[src/rtl/multicycle_ctrl_v2.sv]
// Control unit for the multicycle RV32I datapath: main FSM, ALU-control decode,
// memory ready/wait handshake, illegal-instruction trap and retired-instruction counter.
module multicycle_ctrl_v2 #(
   parameter bit          MEM_HANDSHAKE = 1'b1,
   parameter int unsigned CNT_W         = 32
) (
   input  logic             i_clk,
   input  logic             i_reset_n,
   input  logic [31:0]      i_instr,
   input  logic             i_alu_zero,
   input  logic             i_mem_ready,
   output logic             o_mem_read,
   output logic             o_mem_write,
   output logic             o_iord,
   output logic             o_ir_write,
   output logic             o_reg_write,
   output logic [1:0]       o_alu_src_a,
   output logic [1:0]       o_alu_src_b,
   output logic [3:0]       o_alu_ctrl,
   output logic [1:0]       o_mem_to_reg,
   output logic             o_pc_source,
   output logic             o_pc_en,
   output logic             o_trap,
   output logic [CNT_W-1:0] o_instret,
   output logic [3:0]       o_state_output
);

   typedef enum logic [3:0] {
      StFetch   = 4'd0,
      StDecode  = 4'd1,
      StMemAdr  = 4'd2,
      StMemRd   = 4'd3,
      StMemWb   = 4'd4,
      StMemWr   = 4'd5,
      StExecR   = 4'd6,
      StAluWb   = 4'd7,
      StBranch  = 4'd8,
      StExecI   = 4'd9,
      StJal     = 4'd10,
      StExecLui = 4'd11,
      StTrap    = 4'd12
   } state_e;

   localparam logic [6:0] OpLoad   = 7'h03;
   localparam logic [6:0] OpStore  = 7'h23;
   localparam logic [6:0] OpImm    = 7'h13;
   localparam logic [6:0] OpReg    = 7'h33;
   localparam logic [6:0] OpBranch = 7'h63;
   localparam logic [6:0] OpJal    = 7'h6f;
   localparam logic [6:0] OpLui    = 7'h37;

   localparam logic [3:0] AluAnd = 4'b0000;
   localparam logic [3:0] AluOr  = 4'b0001;
   localparam logic [3:0] AluAdd = 4'b0010;
   localparam logic [3:0] AluXor = 4'b0011;
   localparam logic [3:0] AluSll = 4'b0100;
   localparam logic [3:0] AluSrl = 4'b0101;
   localparam logic [3:0] AluSub = 4'b0110;
   localparam logic [3:0] AluSlt = 4'b0111;

   state_e           r_state;
   state_e           w_next;
   logic [CNT_W-1:0] r_instret;
   logic [6:0]       w_opcode;
   logic [2:0]       w_funct3;
   logic [6:0]       w_funct7;
   logic             w_mem_rdy;
   logic             w_retire;
   logic [3:0]       w_r_alu;
   logic             w_r_ok;
   logic [3:0]       w_i_alu;
   logic             w_i_ok;
   logic             w_br_ok;
   logic             w_unused_instr;

   assign w_opcode       = i_instr[6:0];
   assign w_funct3       = i_instr[14:12];
   assign w_funct7       = i_instr[31:25];
   assign w_unused_instr = ^{i_instr[24:15], i_instr[11:7]};
   assign w_mem_rdy      = MEM_HANDSHAKE ? i_mem_ready : 1'b1;
   assign w_br_ok        = (w_funct3 == 3'd0) || (w_funct3 == 3'd1);

   always_comb begin
      w_r_ok  = 1'b1;
      w_r_alu = AluAdd;
      case ({w_funct7, w_funct3})
         {7'h00, 3'd0}: w_r_alu = AluAdd;
         {7'h20, 3'd0}: w_r_alu = AluSub;
         {7'h00, 3'd7}: w_r_alu = AluAnd;
         {7'h00, 3'd6}: w_r_alu = AluOr;
         {7'h00, 3'd4}: w_r_alu = AluXor;
         {7'h00, 3'd1}: w_r_alu = AluSll;
         {7'h00, 3'd5}: w_r_alu = AluSrl;
         {7'h00, 3'd2}: w_r_alu = AluSlt;
         default:       w_r_ok  = 1'b0;
      endcase
   end

   always_comb begin
      w_i_ok  = 1'b1;
      w_i_alu = AluAdd;
      case (w_funct3)
         3'd0:    w_i_alu = AluAdd;
         3'd7:    w_i_alu = AluAnd;
         3'd6:    w_i_alu = AluOr;
         default: w_i_ok  = 1'b0;
      endcase
   end

   always_ff @(posedge i_clk or negedge i_reset_n) begin
      if (!i_reset_n) begin
         r_state   <= StFetch;
         r_instret <= '0;
      end else begin
         r_state <= w_next;
         if (w_retire) begin
            r_instret <= r_instret + CNT_W'(1);
         end
      end
   end

   always_comb begin
      w_next = r_state;
      case (r_state)
         StFetch:   if (w_mem_rdy) w_next = StDecode;
         StDecode: begin
            case (w_opcode)
               OpLoad, OpStore: w_next = StMemAdr;
               OpImm:           w_next = w_i_ok ? StExecI : StTrap;
               OpReg:           w_next = w_r_ok ? StExecR : StTrap;
               OpBranch:        w_next = w_br_ok ? StBranch : StTrap;
               OpJal:           w_next = StJal;
               OpLui:           w_next = StExecLui;
               default:         w_next = StTrap;
            endcase
         end
         StMemAdr:  w_next = (w_opcode == OpStore) ? StMemWr : StMemRd;
         StMemRd:   if (w_mem_rdy) w_next = StMemWb;
         StMemWb:   w_next = StFetch;
         StMemWr:   if (w_mem_rdy) w_next = StFetch;
         StExecR:   w_next = StAluWb;
         StAluWb:   w_next = StFetch;
         StBranch:  w_next = StFetch;
         StExecI:   w_next = StAluWb;
         StJal:     w_next = StFetch;
         StExecLui: w_next = StAluWb;
         StTrap:    w_next = StTrap;
         default:   w_next = StFetch;
      endcase
   end

   // Only completing states retire; a wait in MEMWR keeps w_next off FETCH.
   assign w_retire = (w_next == StFetch) &&
                     ((r_state == StMemWb) || (r_state == StMemWr) || (r_state == StAluWb) ||
                      (r_state == StBranch) || (r_state == StJal));

   always_comb begin
      o_mem_read   = 1'b0;
      o_mem_write  = 1'b0;
      o_iord       = 1'b0;
      o_ir_write   = 1'b0;
      o_reg_write  = 1'b0;
      o_alu_src_a  = 2'd0;
      o_alu_src_b  = 2'd0;
      o_alu_ctrl   = AluAdd;
      o_mem_to_reg = 2'd0;
      o_pc_source  = 1'b0;
      o_pc_en      = 1'b0;
      o_trap       = 1'b0;
      case (r_state)
         StFetch: begin
            o_mem_read  = 1'b1;
            o_alu_src_b = 2'd1;
            o_ir_write  = w_mem_rdy & i_reset_n;
            o_pc_en     = w_mem_rdy & i_reset_n;
         end
         StDecode:  o_alu_src_b = 2'd2;
         StMemAdr: begin
            o_alu_src_a = 2'd1;
            o_alu_src_b = 2'd2;
         end
         StMemRd: begin
            o_mem_read = 1'b1;
            o_iord     = 1'b1;
         end
         StMemWb: begin
            o_reg_write  = 1'b1;
            o_mem_to_reg = 2'd1;
         end
         StMemWr: begin
            o_mem_write = 1'b1;
            o_iord      = 1'b1;
         end
         StExecR: begin
            o_alu_src_a = 2'd1;
            o_alu_ctrl  = w_r_alu;
         end
         StAluWb:   o_reg_write = 1'b1;
         StBranch: begin
            o_alu_src_a = 2'd1;
            o_alu_ctrl  = AluSub;
            o_pc_source = 1'b1;
            o_pc_en     = w_funct3[0] ? ~i_alu_zero : i_alu_zero;
         end
         StExecI: begin
            o_alu_src_a = 2'd1;
            o_alu_src_b = 2'd2;
            o_alu_ctrl  = w_i_alu;
         end
         StJal: begin
            o_reg_write  = 1'b1;
            o_mem_to_reg = 2'd2;
            o_pc_source  = 1'b1;
            o_pc_en      = 1'b1;
         end
         StExecLui: begin
            o_alu_src_a = 2'd2;
            o_alu_src_b = 2'd2;
         end
         StTrap:    o_trap = 1'b1;
         default:   ;
      endcase
   end

   assign o_instret      = r_instret;
   assign o_state_output = r_state;

endmodule

[config.mk]
export PLATFORM = asap7
export DESIGN_NAME = multicycle_ctrl_v2
export DESIGN_NICKNAME = d
export VERILOG_FILES = /design/src/rtl/multicycle_ctrl_v2.sv
export SDC_FILE = /design/constraint.sdc
export NUM_CORES = 1
export LEC_CHECK = 0
export BUFFER_PORTS_ARGS = -buffer_cell BUFx2_ASAP7_75t_R
export CORE_UTILIZATION = 54
export CORNER = TC
export CTS_CLUSTER_SIZE = 40
export DETAILED_ROUTE_END_ITERATION = 10
export PLACE_DENSITY = 0.84
export SYNTH_ARGS = -nofsm -noshare
export SYNTH_HDL_FRONTEND = slang
export SYNTH_SLANG_ARGS = --single-unit
export TNS_END_PERCENT = 50
[constraint.sdc]
# times in ps, capacitances in fF
create_clock -name i_clk -period 590 [get_ports i_clk]
set_clock_uncertainty 15 [all_clocks]
set_input_delay 0 -clock i_clk [delete_from_list [all_inputs] [get_ports i_clk]]
set_output_delay 0 -clock i_clk [all_outputs]
set_load 1 [all_outputs]
==> metrics.txt, run 1 <==
RSZ-0062 raised after global routing no; CP top delay family buffers and inverters; CP max stage delay 107 ps; outcome finished, final reports clean; I/O pins 90; CP Cell Sequence INVx1, AO21x1, AO221x1, BUFx3, OR5x1, XNOR2x2; H-tree Lvls 2; Net Sw Power 0.1147 mW; Cell variety after synth 35; GP Congestion 0.5454; Pwr Density 6437 nW/um^2; clock root buffer master BUFx2; setup TNS 0 ps; ANT cells 0; vias in the first global route 2747; largest net degree at the start of global routing 37; crit path kind reg -> reg; clock share of power 0.152; GR Overflow Total 0; Slew Limit Fails 0; Reg area 13.65 um^2; cts hold-fix bufs 10; Final Hold Fails 0; layout cell share with drive strength beyond 1 0.4021; full die area 103.2 um^2; crit path DAT 432 ps; worst path bufs/invs 2; global-route wire length before repair 1159 um; FILL cells 355; Clock Latency Late Sink 52 ps; Pleak 36.61 nW; slew of the pin with the lowest slew margin 153.8 ps; Iteration-0 DRC Markers 105; sequential cell area fraction in the yosys report 0.3794; Worst Path Max Fanout 32; Post-Syn Instances 266; Core Footprint 63.42 um^2; final setup vio count 0; I/O Buffers 73; combinational share of power 0.488; Net count, final 418; Overall Global Routing Usage 0.08615; Detail Placement HPWL 534.6 um; number of post-CTS setup repair buffers 0; register share of total power 0.360; Avg Synthesized Cell Area 0.1352 um^2; flop and latch count out of synthesis 36; part of the cycle the worst path needs 0.6947; final core utilization 0.7143; Longest Clk Path Bufs 2; TritonCTS clock tree done; vias per inst 6.347; P_int 0.1768 mW; initial core utilization 0.5671; yosys warns 1; CTS Sinks 36; Final min period 409.9 ps; wire per inst 1.558 um; multi-input logic area 19.35 um^2; Mapped Area 35.97 um^2; post_cts resized 0; Synth Flop Type DFFASRHQNx1; VDD IR max 0.002171 V; MaxCap Viol Count 0; Slew HR 0.5193; clk slew on worst S/H paths 34 ps; Sw Ratio 0.3936; Syn-to-layout area delta 25.94%; required time worst endpoint 612 ps; final wirelength 687 um; row count 29; DIE WIDTH 10.16 um; DIE HEIGHT 10.16 um; Routed Antenna Nets 0; async set-reset flop share out of synthesis 1.000; final routed DRC violation total 0; fmax 2440 MHz; slowest cell on the critical path DFFASRHQNx1; DR pass1 iterations 3; Startpoint Class register; via count 2799; Worst Hold Class in -> async; critical path capture point type register; total CTS buffers 5
cell usage in the layout, fill, tap and decap left out, drive strengths merged:
master     count
AO32           3
OA211          3
INV           46
AO21          13
OR5           10
OR4           22
BUF           92
AND3           8
OA21           8
TIEHI         36
AND5           3
AO221          3
XOR2           1
AOI221         1
NOR2           5
AOI21          1
OAI21          5
OAI22          1
AO211          1
AND2          16
OR3           18
NAND2          8
AO22           3
TIELO          1
XNOR2         29
OR2            5
AOI211         1
DFFASRHQN     36
AND4           4
tightest hold or removal path, stage by stage:
cell,delay (ps)
BUFx2,13
BUFx2,16
BUFx2,18
BUFx2,68
cells by family (layout without fill, tap and decap cells):
kind of cell | count (synthesis) | count (layout) | share of synthesized area
AND/OR/NAND/NOR | 99 | 99 | 0.2639
other | 2 | 37 | 0.002432
buffers and inverters | 56 | 138 | 0.08026
flip-flops | 36 | 36 | 0.3794
XOR/XNOR | 30 | 30 | 0.1366
AO/OA/AOI/OAI | 43 | 43 | 0.1374
through the flow:
step                total power [mW]  setup WS [ps]  instances  hold WS, ps  cell area (um^2)
floorplan                     0.2086          249.8        301       -36.16             37.50
global placement              0.2445          192.6        422        18.76             43.71
global route                  0.3021          163.7        441        2.344             45.30
CTS                           0.2917          182.1        440       0.1929             45.23
finish                        0.2916          180.1        441        3.534             45.30
detailed placement            0.2467          190.1        422        18.77             43.71
routing by layer:
metal	global-route usage	routed length, um	vias to the layer above
M1	-	-	1108
M6	0	0	0
M3	0.1858	358	190
M5	0.03233	34	0
M4	0.03143	74	47
M2	0.1700	220	1454
M7	0	0	-
power by group through the flow:
stage	clock network [mW]	logic, mW	registers (mW)
CTS	0.0445	0.142	0.105
finish	0.0444	0.142	0.105
global placement	0	0.138	0.107
floorplan	0	0.111	0.0974
detailed placement	0	0.140	0.107
global route	0.0464	0.149	0.106
final cells by class:
cell class | instances | share of cell area
multi-input combinational | 172 | 0.4271
sequential | 36 | 0.3013
timing repair buffer | 85 | 0.1371
inverter | 45 | 0.04409
tap | 58 | 0.03734
tie | 37 | 0.03573
clock buffer | 7 | 0.01577
clock inverter | 1 | 0.001609
worst paths after layout:
kind | slack [ps] | start | endpoint | cells past startpoint
min reg2reg | 49 | o_instret[31] | o_instret[31] | 2
max in group asynchronous | 519 | i_reset_n | o_state_output[0] | 4
max reg2reg | 180 | o_state_output[1] | o_instret[23] | 6
max | 180 | o_state_output[1] | o_instret[23] | 6
min in group i_clk | 5 | i_instr[4] | o_state_output[1] | 4
min | 4 | i_reset_n | o_instret[14] | 4
state kept, by name, summed over array words and instances (netlist names):
register	flops
o_instret	32
o_state_output	4
cell usage after synthesis, types with 2 or more instances:
library cell   n  area share
AND2x2        16       0.039
AND3x1         8       0.019
AND4x1         4       0.011
AND5x1         3      0.0097
AO21x1        13       0.032
AO221x1        3       0.012
AO22x1         3       0.011
AO32x1         3      0.0097
BUFx2          9       0.018
DFFASRHQNx1   36        0.38
INVx1         43       0.052
INVx2          2      0.0032
NAND2x1        8       0.019
NOR2x1         5       0.012
OA211x2        3      0.0097
OA21x2         8       0.023
OAI21x1        5       0.016
OR2x2          4      0.0097
OR3x1         18       0.044
OR4x1         19       0.054
OR4x2          3      0.0097
OR5x1         10       0.032
XNOR2x1        7       0.034
XNOR2x2       22       0.098
No activity file was read; power rests on OpenSTA's default activity.
==> run 2, diff against run 1 <==
ABC_AREA = 1   (was not set)
PLACE_DENSITY = 0.81   (was 0.84)
clock period = 400 ps   (was 590 ps; I/O delays follow)
==> run 2 against run 1 <==
- register-to-register slack worse by 140 ps
- critical path type unchanged
- largest power group unchanged
- critical endpoint is now o_instret[24]
- highest routed layer unchanged
- sequential share of layout area is 6.8 points lower
- largest cell class unchanged
- flip-flop and latch count stayed put
- non-clock buffer count is 7 higher
==> metrics.txt, run 2 <==
outcome finished, final reports clean; Power Total 0.5943 mW; fmax 2801 MHz; Slew HR 0.5033; Longest Clk Path Bufs 2; Largest register FFs 32; main combinational cell family by area after synthesis simple AND/OR/NAND/NOR gates; final routed DRC violation total 0; Worst Hold Class in -> reg; Slew Limit Fails 0; most numerous cell in the Yosys netlist NAND2x1; largest net degree at the start of global routing 37; commonest cells in the netlist NAND2x1 (72), INVx1 (60), NOR2x1 (38); final setup vio count 0; multi-input logic area 30.08 um^2; post-synthesis adder-cell area fraction 0; Syn-to-layout area delta 21.14%; RSZ-0062 raised after global routing no; clock root buffer master BUFx2; cts hold-fix bufs 16; commonest non-fill, non-tap cell in the layout BUFx2; total CTS buffers 5; vias per inst 6.104; Yosys top cell by area DFFASRHQNx1; FILL cells 490; simple-gate share of the synthesized area 0.3837; via count 3577; ANT cells 0; I/O pins 90; clk slew on worst S/H paths 39 ps; Mapped Area 48.22 um^2; yosys warns 1; DIE HEIGHT 11.45 um; post-synth top area share 0.2830; most frequent cells in the layout BUFx2 (94), NAND2x1 (72), INVx1 (60); crit path kind reg -> reg; global-route wire length before repair 1522 um; initial core utilization 0.5590; DR pass1 iterations 4; number of post-CTS setup repair buffers 0; Final Hold Fails 0; Synth Flop Type DFFASRHQNx1; Detail Placement HPWL 732.6 um; CTS Sinks 36; Worst Path Max Fanout 32; Overall Global Routing Usage 0.08453; wire per inst 1.541 um; Net count, final 553; xor/xnor cell area share of the yosys netlist 0.07983; GR Overflow Total 0; crit path DAT 378 ps; Startpoint Class register; MaxCap Viol Count 0; cell area after placement 56.37 um^2; leading post-synthesis cells by cell area DFFASRHQNx1 (28%), NAND2x1 (13%), OAI21x1 (8.2%); full die area 131.1 um^2; Clock Latency Late Sink 55 ps; I/O Buffers 73; Pwr Density 10170 nW/um^2; final wirelength 903 um; slew of the pin with the lowest slew margin 159.0 ps; DIE WIDTH 11.45 um; vias in the first global route 3546; GP Congestion 0.5601; Avg Synthesized Cell Area 0.1230 um^2; final core utilization 0.6771; row count 34; Cell variety after synth 35; post_cts resized 0; Iteration-0 DRC Markers 99; sequential cell area fraction in the yosys report 0.2830; Finished Cell Area 58.41 um^2; Pleak 46.21 nW; TritonCTS clock tree done; post-synthesis compound-gate area fraction 0.1603; part of the cycle the worst path needs 0.8925; async set-reset flop share out of synthesis 1.000; setup TNS 0 ps; flop and latch count out of synthesis 36; critical path capture point type register; required time worst endpoint 421 ps; VDD IR max 0.004905 V; Final min period 357.0 ps; Routed Antenna Nets 0; Reg area 13.65 um^2; layout cell share with drive strength beyond 1 0.3378; H-tree Lvls 2; Core Footprint 86.26 um^2; Post-Syn Instances 392
-- run 2: changes by cell type after synthesis, moves of 17 or more --
cell and delta:
NAND2x1 +64, NOR2x1 +33, OAI21x1 +29, XOR2x2 +23
XNOR2x2 -22, INVx1 +17, OR3x1 -17, OR4x1 -17
-- run 2: critical path: stages, from the launching register on --
cell	delay (ps)
DFFASRHQNx1	93
INVx4	22
NOR2x2	21
NAND2x2	27
NAND2x2	11
AOI21x1	22
NAND3x2	19
NOR3x2	16
BUFx6f	36
OAI21x1	28
NAND2x2	14
-- run 2: per-layer routing --
| metal | vias to the layer above | wire length [um] | track usage |
|---|---|---|---|
| M3 | 177 | 458 | 0.1766 |
| M1 | 1429 | - | - |
| M2 | 1928 | 328 | 0.1863 |
| M6 | 0 | 0 | 0 |
| M4 | 43 | 73 | 0.02134 |
| M7 | - | 0 | 0 |
| M5 | 0 | 42 | 0.02674 |
-- run 2: cells by family after synthesis --
logic type | count (synthesis)
other | 2
xor gates and xnor gates | 24
DFF | 36
buffers and inverters | 80
AOI/OAI and AO/OA | 67
and+or+nand+nor | 183
-- run 2: through the flow --
stage / std cells / hold WS (ps) / setup slack, ps
CTS: 586 / 0.8801 / 45.81
floorplan: 427 / -36.16 / 73.15
global route: 586 / 1.481 / 32.94
finish: 586 / 1.749 / 42.99
global placement: 562 / 24.66 / 52.80
detailed placement: 562 / 24.79 / 47.50
-- run 2: where the power goes --
| group | internal, mW | switching, mW | total, mW |
|---|---|---|---|
| registers | 0.113 | 0.0424 | 0.156 |
| logic | 0.145 | 0.220 | 0.365 |
| clock network | 0.0352 | 0.0388 | 0.0740 |
-- run 2: worst paths after layout --
| kind | startpoint | end | slack (ps) | cells after the start |
|---|---|---|---|---|
| worst min register to register | o_instret[18] | o_instret[18] | 44 | 1 |
| min in group asynchronous | i_reset_n | o_instret[3] | 22 | 5 |
| worst max-delay path | o_state_output[3] | o_instret[24] | 43 | 10 |
| worst min-delay path | i_instr[14] | o_state_output[3] | 2 | 6 |
| max in group asynchronous | i_reset_n | o_instret[30] | 309 | 5 |
| worst max register to register | o_state_output[3] | o_instret[24] | 43 | 10 |
-- run 2: final cells by class --
class                   instances  area share
tie cells                      37     0.02771
well taps                      68     0.03395
repair buffers                 92      0.1166
flip-flops and latches         36      0.2336
multi-input cells             274      0.5150
clock inverters                 1    0.001747
inverters                      71     0.05816
clock buffers                   7     0.01323
